--- config.mk ---
export PLATFORM = ihp-sg13g2
export DESIGN_NAME = reg_scoreboard_flat
export DESIGN_NICKNAME = d
export VERILOG_FILES = /design/src/rtl/lc3b_types.sv /design/src/rtl/reg_scoreboard_if.sv /design/src/rtl/sb_counter.sv /design/src/rtl/reg_scoreboard.sv /design/src/flat_wrapper.sv
export SDC_FILE = /design/constraint.sdc
export NUM_CORES = 1
export LEC_CHECK = 0
export ABC_AREA = 1
export BUFFER_PORTS_ARGS = -buffer_cell sg13g2_buf_2
export CAP_MARGIN = 20
export CORE_MARGIN = 17
export CORE_UTILIZATION = 30
export CTS_CLUSTER_DIAMETER = 30
export DETAILED_ROUTE_END_ITERATION = 8
export PLACE_DENSITY = 0.54
export SLEW_MARGIN = 20
export SYNTH_ARGS = -nofsm -noshare
export SYNTH_HDL_FRONTEND = slang
export SYNTH_HIERARCHICAL = 1
export SYNTH_SLANG_ARGS = --single-unit
--- constraint.sdc ---
create_clock -name clk -period 3.85 [get_ports clk]
set_input_delay 0.5775 -clock clk [delete_from_list [all_inputs] [get_ports clk]]
set_output_delay 0.5775 -clock clk [all_outputs]
set_load 0.005 [all_outputs]
--- src/rtl/lc3b_types.sv ---
// Shared LC-3b types: register index, scoreboard counter width and
// the default limit on register writes in flight.
package lc3b_types;

  typedef logic [2:0] lc3b_reg;
  typedef logic [1:0] sb_cnt_t;

  localparam int MAX_INFLIGHT_DEFAULT = 4;

endpackage

--- src/rtl/reg_scoreboard_if.sv ---
// Decode/writeback handshake between the pipeline and the register scoreboard.
interface reg_scoreboard_if;
  import lc3b_types::*;

  logic       issue_valid;
  logic       issue_regwrite;
  lc3b_reg    issue_dest;
  lc3b_reg    src1;
  lc3b_reg    src2;
  logic       src1_used;
  logic       src2_used;
  logic       wb_valid;
  lc3b_reg    wb_dest;
  logic       clear;
  logic       stall;
  logic [7:0] pending_mask;
  logic [2:0] inflight;
  logic       wb_err;

  modport master (
    output issue_valid, issue_regwrite, issue_dest, src1, src2,
           src1_used, src2_used, wb_valid, wb_dest, clear,
    input  stall, pending_mask, inflight, wb_err
  );

  modport slave (
    input  issue_valid, issue_regwrite, issue_dest, src1, src2,
           src1_used, src2_used, wb_valid, wb_dest, clear,
    output stall, pending_mask, inflight, wb_err
  );

endinterface

--- src/rtl/sb_counter.sv ---
// Per-register pending-write counter; a decrement against an empty
// counter is ignored and flagged on err.
module sb_counter
  import lc3b_types::*;
(
  input  logic    clk,
  input  logic    rst_n,
  input  logic    inc,
  input  logic    dec,
  input  logic    clr,
  output sb_cnt_t count,
  output logic    err
);

  logic dec_ok;

  assign dec_ok = dec && (count != '0);
  assign err    = dec && (count == '0);

  always_ff @(posedge clk or negedge rst_n) begin
    if (!rst_n) begin
      count <= '0;
    end else if (clr) begin
      count <= '0;
    end else if (inc && !dec_ok) begin
      count <= count + 2'd1;
    end else if (!inc && dec_ok) begin
      count <= count - 2'd1;
    end
  end

endmodule

--- src/rtl/reg_scoreboard.sv ---
// Register scoreboard for the LC-3b decode stage: tracks writes in flight
// per register and holds decode on RAW hazards or a full issue window.
module reg_scoreboard
  import lc3b_types::*;
#(
  parameter int MAX_INFLIGHT = MAX_INFLIGHT_DEFAULT
) (
  input  logic           clk,
  input  logic           rst_n,
  reg_scoreboard_if.slave sb
);

  sb_cnt_t    cnt [8];
  logic [7:0] cnt_err;
  logic [7:0] pending;
  logic [2:0] inflight_q;
  logic       wb_err_q;
  logic       src1_hit;
  logic       src2_hit;
  logic       dest_full;
  logic       window_full;
  logic       wb_hit;
  logic       issue_inc;
  logic       wb_err_d;
  logic       stall_c;

  // R0 is never a producer, so its slot is tied off rather than counted.
  assign cnt[0]     = '0;
  assign cnt_err[0] = 1'b0;
  assign pending[0] = 1'b0;

  for (genvar r = 1; r < 8; r++) begin : g_cnt
    sb_counter u_cnt (
      .clk   (clk),
      .rst_n (rst_n),
      .inc   (issue_inc && (sb.issue_dest == lc3b_reg'(r))),
      .dec   (sb.wb_valid && (sb.wb_dest == lc3b_reg'(r))),
      .clr   (sb.clear),
      .count (cnt[r]),
      .err   (cnt_err[r])
    );
    assign pending[r] = (cnt[r] != '0);
  end

  always_comb begin
    wb_hit    = sb.wb_valid && (cnt[sb.wb_dest] != '0);
    // A source is free if this cycle's writeback retires its last pending write.
    src1_hit  = sb.src1_used && (cnt[sb.src1] != '0) &&
                !(sb.wb_valid && (sb.wb_dest == sb.src1) && (cnt[sb.src1] == 2'd1));
    src2_hit  = sb.src2_used && (cnt[sb.src2] != '0) &&
                !(sb.wb_valid && (sb.wb_dest == sb.src2) && (cnt[sb.src2] == 2'd1));
    dest_full = (cnt[sb.issue_dest] == 2'd3);
    // Only a writeback that really frees a slot can make room in a full window.
    window_full = (inflight_q == 3'(MAX_INFLIGHT)) && !wb_hit;
    stall_c   = sb.issue_valid && (src1_hit || src2_hit || dest_full || window_full);
    issue_inc = sb.issue_valid && !stall_c && sb.issue_regwrite && (sb.issue_dest != '0);
    wb_err_d  = sb.wb_valid && !sb.clear && ((sb.wb_dest == '0) || cnt_err[sb.wb_dest]);
  end

  always_ff @(posedge clk or negedge rst_n) begin
    if (!rst_n) begin
      inflight_q <= '0;
      wb_err_q   <= 1'b0;
    end else begin
      wb_err_q <= wb_err_d;
      if (sb.clear) begin
        inflight_q <= '0;
      end else if (issue_inc && !wb_hit) begin
        inflight_q <= inflight_q + 3'd1;
      end else if (!issue_inc && wb_hit) begin
        inflight_q <= inflight_q - 3'd1;
      end
    end
  end

  assign sb.stall        = stall_c;
  assign sb.pending_mask = pending;
  assign sb.inflight     = inflight_q;
  assign sb.wb_err       = wb_err_q;

endmodule

--- src/flat_wrapper.sv ---
// flat-port wrapper written by rule: the top's interface ports become plain ports
module reg_scoreboard_flat import lc3b_types::*;
#(
  parameter int MAX_INFLIGHT = MAX_INFLIGHT_DEFAULT
)
  (clk, rst_n, sb_issue_valid, sb_issue_regwrite, sb_issue_dest, sb_src1, sb_src2, sb_src1_used, sb_src2_used, sb_wb_valid, sb_wb_dest, sb_clear, sb_stall, sb_pending_mask, sb_inflight, sb_wb_err);
  reg_scoreboard_if sb_i ();
  input  logic clk;
  input  logic rst_n;
  input wire logic [$bits(sb_i.issue_valid)-1:0] sb_issue_valid;
  input wire logic [$bits(sb_i.issue_regwrite)-1:0] sb_issue_regwrite;
  input wire logic [$bits(sb_i.issue_dest)-1:0] sb_issue_dest;
  input wire logic [$bits(sb_i.src1)-1:0] sb_src1;
  input wire logic [$bits(sb_i.src2)-1:0] sb_src2;
  input wire logic [$bits(sb_i.src1_used)-1:0] sb_src1_used;
  input wire logic [$bits(sb_i.src2_used)-1:0] sb_src2_used;
  input wire logic [$bits(sb_i.wb_valid)-1:0] sb_wb_valid;
  input wire logic [$bits(sb_i.wb_dest)-1:0] sb_wb_dest;
  input wire logic [$bits(sb_i.clear)-1:0] sb_clear;
  output wire logic [$bits(sb_i.stall)-1:0] sb_stall;
  output wire logic [$bits(sb_i.pending_mask)-1:0] sb_pending_mask;
  output wire logic [$bits(sb_i.inflight)-1:0] sb_inflight;
  output wire logic [$bits(sb_i.wb_err)-1:0] sb_wb_err;
  assign sb_i.issue_valid = sb_issue_valid;
  assign sb_i.issue_regwrite = sb_issue_regwrite;
  assign sb_i.issue_dest = sb_issue_dest;
  assign sb_i.src1 = sb_src1;
  assign sb_i.src2 = sb_src2;
  assign sb_i.src1_used = sb_src1_used;
  assign sb_i.src2_used = sb_src2_used;
  assign sb_i.wb_valid = sb_wb_valid;
  assign sb_i.wb_dest = sb_wb_dest;
  assign sb_i.clear = sb_clear;
  assign sb_stall = sb_i.stall;
  assign sb_pending_mask = sb_i.pending_mask;
  assign sb_inflight = sb_i.inflight;
  assign sb_wb_err = sb_i.wb_err;
  reg_scoreboard #(.MAX_INFLIGHT(MAX_INFLIGHT)) u_core (.clk(clk), .rst_n(rst_n), .sb(sb_i));
endmodule
# After elaboration in Yosys (flattened, before gate mapping)
# Index checks and enable logic that the tools add are counted.
[totals]
regBits = 18
input_bits = 20
output_inout_bits = 13
wordCells = 203
[op_classes]
add_sub_neg = 16
order_cmp = 5
n_eq_ne = 20
mux = 38
bitwise_logic = 4
n_reduce_logical = 111
[ops]
columns = ["op", "count"]
rows = [
  ["$logic_and A1 B1 Y1", 60],
  ["$mux W2", 29],
  ["$eq A3 B3 Y1 const B", 9],
  ["$reduce_bool A3 Y1", 9],
  ["$bmux W2 S3", 4],
  ["$logic_not A1 Y1", 20],
  ["$reduce_bool A2 Y1", 10],
  ["$ge A4 B4 Y1 const B", 4],
  ["$not A3 Y4", 4],
  ["$add A2 B1 Y2 const B", 7],
  ["$logic_not A2 Y1", 7],
  ["$sub A2 B1 Y2 const B", 7],
  ["$eq A3 B2 Y1 const B", 4],
  ["$mux W3", 3],
  ["$eq A3 B1 Y1 const B", 2],
  ["$eq A3 B3 Y1", 2],
  ["$eq A2 B1 Y1 const B", 2],
  ["$logic_or A1 B1 Y1", 4],
  ["$lt A3 B4 Y1 const B", 1],
  ["$add A3 B1 Y3 const B", 1],
  ["$bmux W1 S3", 1],
  ["$logic_not A3 Y1", 1],
  ["$sub A3 B1 Y3 const B", 1],
  ["$eq A2 B2 Y1 const B", 1],
  ["$mux W1", 1],
]

# Logic depth before layout (Yosys ltp)
# Gate-level depths: netlist (run 1).
[logic_depth]
ltp_word = 22
depth_mapped = 19
depth_no_buf = 19

# Modules after synthesis
# The synthesis (run 1) kept the hierarchy.
[by_module_without_submodules]
columns = ["mod", "n_inst", "cells_each", "area_per_inst_um2", "seq_area_each_um2"]
rows = [
  ["reg_scoreboard", 1, 224, 1992.2, 196.0],
  ["sb_counter", 7, 23, 279.4, 98.0],
]

# Least setup slack after synthesis (run 1)
# No wires, ideal clock.
[synth_path]
path_type = "input -> register"
startpoint = "in sb_src1[0]"
endpoint = "reg u_core.g_cnt[5].u_cnt.count[0]"
setup_time_ps = 119
t_arrival_ps = 1740
required_ps = 3731
path_slack_ps = 1991
stages = 16
path_buffers = 1
path_cell_list = "buf_8 > xnor2_1 > nand2_1 > nor2_1 > nor2_1 > nand2_1 > a21oi_1 > nor2_2 > nand3_1 > nand2b_1 > nor2_1 > inv_1 > a21oi_1 > nand2_1 > nand2_1 > nand2_1"
[synth_via]
elab_chain_len = 20
elab_cells_between_ends = 27
classes_between = "2 x eq/ne; 5 x mux; 1 x bitwise; 19 x reduce/logical"
[synth_rtl]
columns = ["element", "line_no", "text"]
rows = [
  ["start: declaration", "flat_wrapper.sv:13", "input wire logic [$bits(sb_i.src1)-1:0] sb_src1;"],
  ["$not A3 Y4 (implied by the code)", "reg_scoreboard.sv:48, reg_scoreboard.sv:49", ""],
  ["$bmux W2 S3", "reg_scoreboard.sv:48, reg_scoreboard.sv:49", ""],
  ["$mux W2 (implied by the code) (2 in a row)", "reg_scoreboard.sv:48, reg_scoreboard.sv:49", ""],
  ["$eq A2 B1 Y1", "reg_scoreboard.sv:49", "!(sb.wb_valid && (sb.wb_dest == sb.src1) && (cnt[sb.src1] == 2'd1));"],
  ["$logic_and A1 B1 Y1", "reg_scoreboard.sv:49", ""],
  ["$logic_not A1 Y1", "reg_scoreboard.sv:49", ""],
  ["$logic_and A1 B1 Y1 (*)", "reg_scoreboard.sv:48", "src1_hit = sb.src1_used && (cnt[sb.src1] != '0) &&"],
  ["$logic_or A1 B1 Y1 (*) (3 in a row)", "reg_scoreboard.sv:55", "stall_c = sb.issue_valid && (src1_hit || src2_hit || dest_full || window_full);"],
  ["$logic_and A1 B1 Y1 (*)", "reg_scoreboard.sv:55", ""],
  ["$logic_not A1 Y1 (*)", "reg_scoreboard.sv:56", "issue_inc = sb.issue_valid && !stall_c && sb.issue_regwrite && (sb.issue_dest != '0);"],
  ["$logic_and A1 B1 Y1 (*) (3 in a row)", "reg_scoreboard.sv:56", ""],
  ["$logic_and A1 B1 Y1 (*)", "reg_scoreboard.sv:36", ".inc (issue_inc && (sb.issue_dest == lc3b_reg'(r))),"],
  ["$logic_and A1 B1 Y1 or $logic_not A1 Y1 (tied branches)", "sb_counter.sv:25, sb_counter.sv:27", ""],
  ["$mux W2 or $logic_and A1 B1 Y1 (tied branches)", "sb_counter.sv:25, sb_counter.sv:27", ""],
  ["$mux W2 or $reduce_bool A3 Y1 (tied branches)", "--", ""],
  ["end signal: assignment", "sb_counter.sv:26", "count <= count + 2'd1;"],
  ["end signal: assignment", "sb_counter.sv:28", "count <= count - 2'd1;"],
  ["end: declaration", "sb_counter.sv:11", "output sb_cnt_t count,"],
]
# Every way passes the cells marked *; elsewhere a longest branch is shown, timed or not. The select of a mux whose other input is x is not followed.
# A chain may end at the register's enable or synchronous reset.

# Worst setup path in the final report (run 1)
[layout_path]
startpoint = "in sb_src2[2]"
endpoint = "reg u_core.g_cnt[6].u_cnt.count[0]"
[layout_via]
elab_chain_len = 20
elab_cells_between_ends = 27
classes_between = "2 x eq/ne; 5 x mux; 1 x bitwise; 19 x reduce/logical"
[layout_rtl]
columns = ["element", "line_no", "text"]
rows = [
  ["start: declaration", "flat_wrapper.sv:14", "input wire logic [$bits(sb_i.src2)-1:0] sb_src2;"],
  ["$not A3 Y4 (implied by the code)", "reg_scoreboard.sv:50, reg_scoreboard.sv:51", ""],
  ["$bmux W2 S3", "reg_scoreboard.sv:50, reg_scoreboard.sv:51", ""],
  ["$mux W2 (implied by the code) (2 in a row)", "reg_scoreboard.sv:50, reg_scoreboard.sv:51", ""],
  ["$eq A2 B1 Y1", "reg_scoreboard.sv:51", "!(sb.wb_valid && (sb.wb_dest == sb.src2) && (cnt[sb.src2] == 2'd1));"],
  ["$logic_and A1 B1 Y1", "reg_scoreboard.sv:51", ""],
  ["$logic_not A1 Y1", "reg_scoreboard.sv:51", ""],
  ["$logic_and A1 B1 Y1 (*)", "reg_scoreboard.sv:50", "src2_hit = sb.src2_used && (cnt[sb.src2] != '0) &&"],
  ["$logic_or A1 B1 Y1 (*) (3 in a row)", "reg_scoreboard.sv:55", ""],
  ["$logic_and A1 B1 Y1 (*)", "reg_scoreboard.sv:55", ""],
  ["$logic_not A1 Y1 (*)", "reg_scoreboard.sv:56", ""],
  ["$logic_and A1 B1 Y1 (*) (3 in a row)", "reg_scoreboard.sv:56", ""],
  ["$logic_and A1 B1 Y1 (*)", "reg_scoreboard.sv:36", ""],
  ["$logic_and A1 B1 Y1 or $logic_not A1 Y1 (tied branches)", "sb_counter.sv:25, sb_counter.sv:27", ""],
  ["$mux W2 or $logic_and A1 B1 Y1 (tied branches)", "sb_counter.sv:25, sb_counter.sv:27", ""],
  ["$mux W2 or $reduce_bool A3 Y1 (tied branches)", "--", ""],
  ["end signal: assignment", "sb_counter.sv:26", ""],
  ["end signal: assignment", "sb_counter.sv:28", ""],
  ["end: declaration", "sb_counter.sv:11", ""],
]
# Marks and branches as above.

==> run metrics, run 1 <==
Final Core Density=0.345; worst hold-check path type=reg2reg; HPWL Detailed=7.39 mm; height of the die=between 100 and 150 um; TritonCTS Buffers=5; worst-margin pin slew=242 ps; Die Wd=between 100 and 150 um; pin count of the biggest net entering global routing=9; Post-CTS Setup Bufs=0; post-synthesis cell area=about 3900 sq um; Required @ worst endpoint=3920 ps; hold endpoint=u_core/sb.inflight[1]$_DFFE_PN0P_; IO Port Bufs=31; switching portion of total power=0.288; initial antenna violation count=0; WL Metal4=222 um; initial DRC count=between 100 and 150; Final min period=between 2000 and 2500 ps; Power per Cell Area=128 nW/um^2; iteration count of the initial detailed-routing pass=4; Crit Path Max Fanout=8; synth warn=11; Fin. Hold Viols=0; first-pass GRT wire length=approximately 15 mm; number of global-route vias before repair=2398; post-route setup TNS=0 ps; Net count, final=around 450; reg-to-reg endpoint=u_core/g_cnt[6].u_cnt/count[0]$_DFFE_PN0P_; Overall Global Routing Usage=0.0573; share of post-route cells with drive strength above 1=0.194; critical path's largest stage delay=230 ps; Final period util=0.577; # resized after CTS=0; Routability Congestion=0.493; Crit. End Element=register; fin. max-slew vios=0; crit path DAT=2300 ps; Worst slew margin=0.903; WL per Instance=21.1 um; Static Leak=517 nW; Core ar.=12500 sq um; P_int=~0.39 mW; Clock Latency Late Sink=200 ps; setup violators final=0; flop-to-flop setup slack=1900 ps; clock transition at the registers of the reported paths=about 40 ps; CP Cell Sequence=buf_2, buf_1, buf_1, nand3_1, o21ai_1, nand3_1, nand3_1, nand2_1, nand2_1, nand3_1, nand2b_1, nor2_1, inv_1, nor2_2, inv_2, nand2_1, nand2_1, nand2_1; routed vias/inst=between 5 and 6; worst vdd ir=2.28 mV; status=finished, final reports clean; reg2reg start=u_core/g_cnt[4].u_cnt/count[0]$_DFFE_PN0P_; Switch Pwr=0.160 mW; worst reg2reg path depth=17; crit path launch type=input pin; hold_sp=u_core/sb.inflight[1]$_DFFE_PN0P_; combinational power share=0.273; diodes inserted=0; initial core utilization=0.315; Max clock buf depth=2; f_max=approximately 450 MHz; Synth Instances=about 390; RSZ-0062 raised after global routing=false; cell family with most CP delay=simple AND/OR/NAND/NOR gates; critical path's slowest cell=nand3_1; post-synthesis register bit count=18; Total Wirelength=9.03 mm; CTS tree=done; Net Count, Synth=around 410; via count=2434; DP Area=4240 sq um; Setup CP Type=in2reg; die area=22100 sq um; Worst path depth=18; Well Taps=0; Max Cap Viol=0; sequential-to-total area share from yosys stat=0.223; clock share of power=0.182; Final Power=0.554 mW; max-fanout violation count=0; worst hold slack=318 ps; Metal3 wire length=between 4 and 5 mm; Final Instance Area=4330 sq um; clock tree root driver cell=buf_4; Metal2 wire length=about 4.4 mm; DRT antenna net count=0; H-tree Lvls=2; Hold Path Depth=2; synthesized area per cell=10.3 sq um; row cnt=29; Crit path top cell by count=nand2_1; remaining global-route overflow=0; buffers and inverters on the worst path=5; Seq pwr share=0.545; CTS sink cnt=18; io pins=33; Area Overhead vs Synth=9.56%; Synth cell types=28; # hold bufs at CTS=0; DRC errors left=0; Setup Skew=approximately 6.9 ps
## cells in the mapped netlist
| cell | n | area share |
|---|---|---|
| a21oi_1 | 20 | 0.046 |
| a21oi_2 | 1 | 0.0037 |
| a221oi_1 | 3 | 0.011 |
| a22oi_1 | 1 | 0.0027 |
| and2_1 | 7 | 0.016 |
| buf_1 | 1 | 0.0018 |
| buf_4 | 1 | 0.0037 |
| buf_8 | 1 | 0.0060 |
| dfrbpq_1 | 18 | 0.22 |
| inv_1 | 49 | 0.068 |
| inv_2 | 9 | 0.017 |
| inv_4 | 1 | 0.0028 |
| nand2_1 | 84 | 0.15 |
| nand2_2 | 9 | 0.025 |
| nand2b_1 | 12 | 0.028 |
| nand2b_2 | 2 | 0.0074 |
| nand3_1 | 44 | 0.10 |
| nand3b_1 | 1 | 0.0032 |
| nand4_1 | 1 | 0.0028 |
| nor2_1 | 61 | 0.11 |
| nor2_2 | 17 | 0.047 |
| nor2b_1 | 4 | 0.0092 |
| nor2b_2 | 8 | 0.026 |
| nor3_1 | 11 | 0.025 |
| o21ai_1 | 7 | 0.016 |
| tielo | 1 | 0.0018 |
| xnor2_1 | 4 | 0.015 |
| xor2_1 | 7 | 0.026 |
## cell usage in the layout, fill, tap and decap left out, drive strengths merged
master  synthesis  final
inv            59     61
nor2           78     78
nand2          93     93
tielo           1      1
dfrbpq         18     18
nand3b          1      1
buf             3     44
xnor2           4      4
and2            7      7
o21ai           7      7
a221oi          3      3
a21oi          21     21
nand2b         14     14
nor3           11     11
nand3          44     44
nand4           1      1
a22oi           1      1
nor2b          12     12
xor2            7      7
## power groups by stage
| stage | sequential (mW) | clock [mW] | combinational, mW |
|---|---|---|---|
| after floorplan | 0.296 | 0 | 0.102 |
| after global placement | 0.305 | 0 | 0.150 |
| after detailed placement | 0.305 | 0 | 0.151 |
| after CTS | 0.302 | 0.105 | 0.151 |
| after global routing | 0.306 | 0.113 | 0.171 |
| final | 0.302 | 0.101 | 0.151 |
## cell families (layout without fill, tap and decap cells)
| group | count (synthesis) | after routing | share of synthesized area |
|---|---|---|---|
| buffers and inverters | 62 | 105 | 0.0983 |
| AOI/OAI and AO/OA | 32 | 32 | 0.0795 |
| other | 1 | 1 | 0.00184 |
| and+or+nand+nor | 261 | 261 | 0.557 |
| xor gates and xnor gates | 11 | 11 | 0.0404 |
| DFF | 18 | 18 | 0.223 |
## stage by stage
| stage | setup slack, ps | std cells |
|---|---|---|
| after global routing | 1420 | 428 |
| after floorplan | 1990 | 385 |
| final | 1630 | 428 |
| after detailed placement | 1470 | 421 |
| after CTS | 1670 | 428 |
| after global placement | 1530 | 421 |
## how the worst max path moves through the flow
stage	to	from	slack (ps)
detailed placement	u_core/g_cnt[6].u_cnt/count[0]$_DFFE_PN0P_	sb_src2[2]	1470
CTS	u_core/g_cnt[6].u_cnt/count[0]$_DFFE_PN0P_	sb_src2[2]	1670
global placement	u_core/g_cnt[6].u_cnt/count[0]$_DFFE_PN0P_	sb_src2[2]	1530
global route	u_core/g_cnt[6].u_cnt/count[0]$_DFFE_PN0P_	sb_src2[2]	1420
finish	u_core/g_cnt[6].u_cnt/count[0]$_DFFE_PN0P_	sb_src2[2]	1630
floorplan	u_core/g_cnt[5].u_cnt/count[0]$_DFFE_PN0P_	sb_src1[0]	1990
## worst reg2reg max path, delay by kind of cell (launching register included)
kind,cells,stage delay [ps]
AOI/OAI and AO/OA,1,80
buffers and inverters,3,260
DFF,1,280
and+or+nand+nor,13,1220
## flip-flops by register name, summed over array words and instances (netlist names)
register / cells
u_core/sb.inflight: 3
u_core/sb.wb_err: 1
u_core/g_cnt.u_cnt/count: 14
## per-layer routing
metal / track usage / up-vias / part of all wire
Metal3: 0.103 / 56 / 0.49
Metal2: 0.128 / 1068 / 0.48
Metal5: 0 / - / 0.0020
Metal4: 0 / 7 / 0.025
Metal1: - / 1303 / -
## layout make-up
| class | instances | area (sq um) |
|---|---|---|
| Fill cell | 890 | 8200 |
| Multi-Input combinational cell | 304 | 2670 |
| Sequential cell | 18 | 882 |
| Inverter | 59 | 343 |
| Timing Repair Buffer | 39 | 339 |
| Clock buffer | 5 | 72.6 |
| Clock inverter | 2 | 10.9 |
| Tie cell | 1 | 7.26 |
Note: power is estimated with default switching activity, not from simulation.
==> inputs of run 2 (changes only) <==
PLACE_DENSITY = 0.56   (was 0.54)
clock period = 2 ns   (was 3.85 ns; I/O delays follow)
==> run metrics, run 2 (synthesis results as in run 1) <==
Overall Global Routing Usage=0.0584 (+0.00109); Final min period=1730 ps; row cnt=29 (unchanged); reg2reg start=u_core/g_cnt[3].u_cnt/count[1]$_DFFE_PN0P_; Metal2 GRT Util=0.135 (+0.00727); Fin. Hold Viols=0 (unchanged); diodes inserted=0 (unchanged); # hold bufs at CTS=0 (unchanged); critical path's slowest cell=dfrbpq_1; flop-to-flop setup slack=270 ps (-1630 ps); Setup CP Type=reg2reg; share of post-route cells with drive strength above 1=0.197 (+0.00283); remaining global-route overflow=0 (unchanged); crit path launch type=register; RSZ-0062 raised after global routing=false; CTS tree=done; worst-margin pin slew=269 ps (+26.8 ps); Setup Skew=6.97 ps (+0.0411 ps); Power per Cell Area=247 nW/um^2 (+93%); CP Cell Sequence=nor2_1, nor2_2, nor2_1, a21oi_2, nand2_2, nand2b_2, nand2_2, nor2_2, nand3_1, buf_1, nor3_1, inv_1, a21oi_1, nand2_1, nand2_1, nand2_1; reg-to-reg endpoint=u_core/g_cnt[2].u_cnt/count[0]$_DFFE_PN0P_; first-pass GRT wire length=14.9 mm (+2.3%); Net count, final=452 (+0.89%); via count=2413 (-0.86%); Max clock buf depth=2 (unchanged); most common cell after layout, fill and taps aside=nand2_1; Clock Latency Late Sink=190 ps (about the same); Crit. End Element=register; critical path's largest stage delay=290 ps (+60 ps); Worst slew margin=0.893 (-0.0107); pin count of the biggest net entering global routing=9 (unchanged); Static Leak=516 nW (-0.35%); iteration count of the initial detailed-routing pass=4 (unchanged); Largest register FFs=14 (unchanged); initial DRC count=143 (+19%); CTS sink cnt=18 (unchanged); setup violators final=0 (unchanged); Die Wd=149 um (unchanged); Required @ worst endpoint=2080 ps (-1840 ps); crit path DAT=1810 ps (-490 ps); H-tree Lvls=2 (unchanged); IO Port Bufs=31 (unchanged); Core ar.=12500 sq um (unchanged); most frequent cells in the layout=84 x nand2_1, 61 x nor2_1, 51 x inv_1, 44 x nand3_1, 32 x buf_2; GRT Metal4 Usage=0 (unchanged); HPWL Detailed=7.49 mm (+1.4%); routed vias/inst=5.59 (-1.8%); clock tree root driver cell=buf_4; Total Wirelength=9.12 mm (+0.96%); DRT antenna net count=0 (unchanged); Routability Congestion=0.482 (-2.3%); TritonCTS Buffers=5 (unchanged); Metal3 usage=0.102 (-0.00177); buffers and inverters on the worst path=2 (-3); Crit Path Max Fanout=7 (-1); GR peak layer=Metal2; clock transition at the registers of the reported paths=50 ps (about the same); cell family with most CP delay=simple AND/OR/NAND/NOR gates; DRC errors left=0 (unchanged); Well Taps=0 (unchanged); Max Cap Viol=0 (unchanged); WL per Instance=21.1 um (about the same); worst hold-check path type=in2async; f_max=578 MHz; initial core utilization=0.315 (unchanged); worst vdd ir=2.69 mV (+18%); die area=22100 sq um (unchanged); Final period util=0.865; worst reg2reg path depth=16 (-1); Area Overhead vs Synth=10.4%; io pins=33 (unchanged); height of the die=149 um (unchanged); initial antenna violation count=0 (unchanged); fin. max-slew vios=0 (unchanged); post-route setup TNS=0 ps (unchanged); max-fanout violation count=0 (unchanged); Crit path top cell by count=nand2_1; number of global-route vias before repair=2510 (+4.7%); Final Core Density=0.348 (+0.00261); largest register by flop count=u_core/g_cnt.u_cnt/count; status=finished, final reports clean
==> run 2: cell type report <==
class	count	area, sq um
fill	891	8160
multi-input combinational	304	2670
sequential	18	884
timing repair buffer	43	370
inverter	59	343
clock buffer	5	72.6
clock inverter	2	10.9
tie	1	7.26
==> run 2: timing repair <==
item,in CTS,in global routing
setup buffers,0,0
endpoints found under the setup margin,0,1
gates resized for setup,0,1
==> run 2: worst max-delay path by stage <==
stage	from	end	cells after the start
global placement	sb_wb_dest[0]	u_core/g_cnt[2].u_cnt/count[0]$_DFFE_PN0P_	17
CTS	u_core/g_cnt[1].u_cnt/count[1]$_DFFE_PN0P_	u_core/g_cnt[2].u_cnt/count[0]$_DFFE_PN0P_	16
floorplan	sb_src1[0]	u_core/g_cnt[5].u_cnt/count[0]$_DFFE_PN0P_	16
detailed placement	sb_wb_dest[0]	u_core/g_cnt[2].u_cnt/count[0]$_DFFE_PN0P_	17
global route	u_core/g_cnt[2].u_cnt/count[0]$_DFFE_PN0P_	u_core/g_cnt[1].u_cnt/count[0]$_DFFE_PN0P_	16
finish	u_core/g_cnt[3].u_cnt/count[1]$_DFFE_PN0P_	u_core/g_cnt[2].u_cnt/count[0]$_DFFE_PN0P_	16
==> run 2: per-stage QoR <==
step / total power, mW / cells / instance area, sq um / worst slack (ps) / hold WS (ps)
2_1_floorplan: 0.767 / 385 / 3950 / 419 / 295
3_3_place_gp: 0.883 / 425 / 4270 / 102 / 313
3_5_place_dp: 0.883 / 425 / 4270 / 126 / 310
4_1_cts: 1.08 / 432 / 4360 / 210 / 289
5_1_grt: 1.15 / 432 / 4360 / 2.32 / 289
6_report: 1.08 / 432 / 4360 / 271 / 294
==> run 2: where the power goes <==
part           switching [mW]  internal [mW]
logic                   0.169          0.133
registers              0.0426          0.533
clock network           0.103         0.0953
==> run 2: layer usage <==
metal	wire length, um	up-vias	part of all wire
Metal3	4420	42	0.48
Metal1	-	1311	-
Metal2	4470	1060	0.49
Metal4	228	0	0.025
Metal5	0	-	0
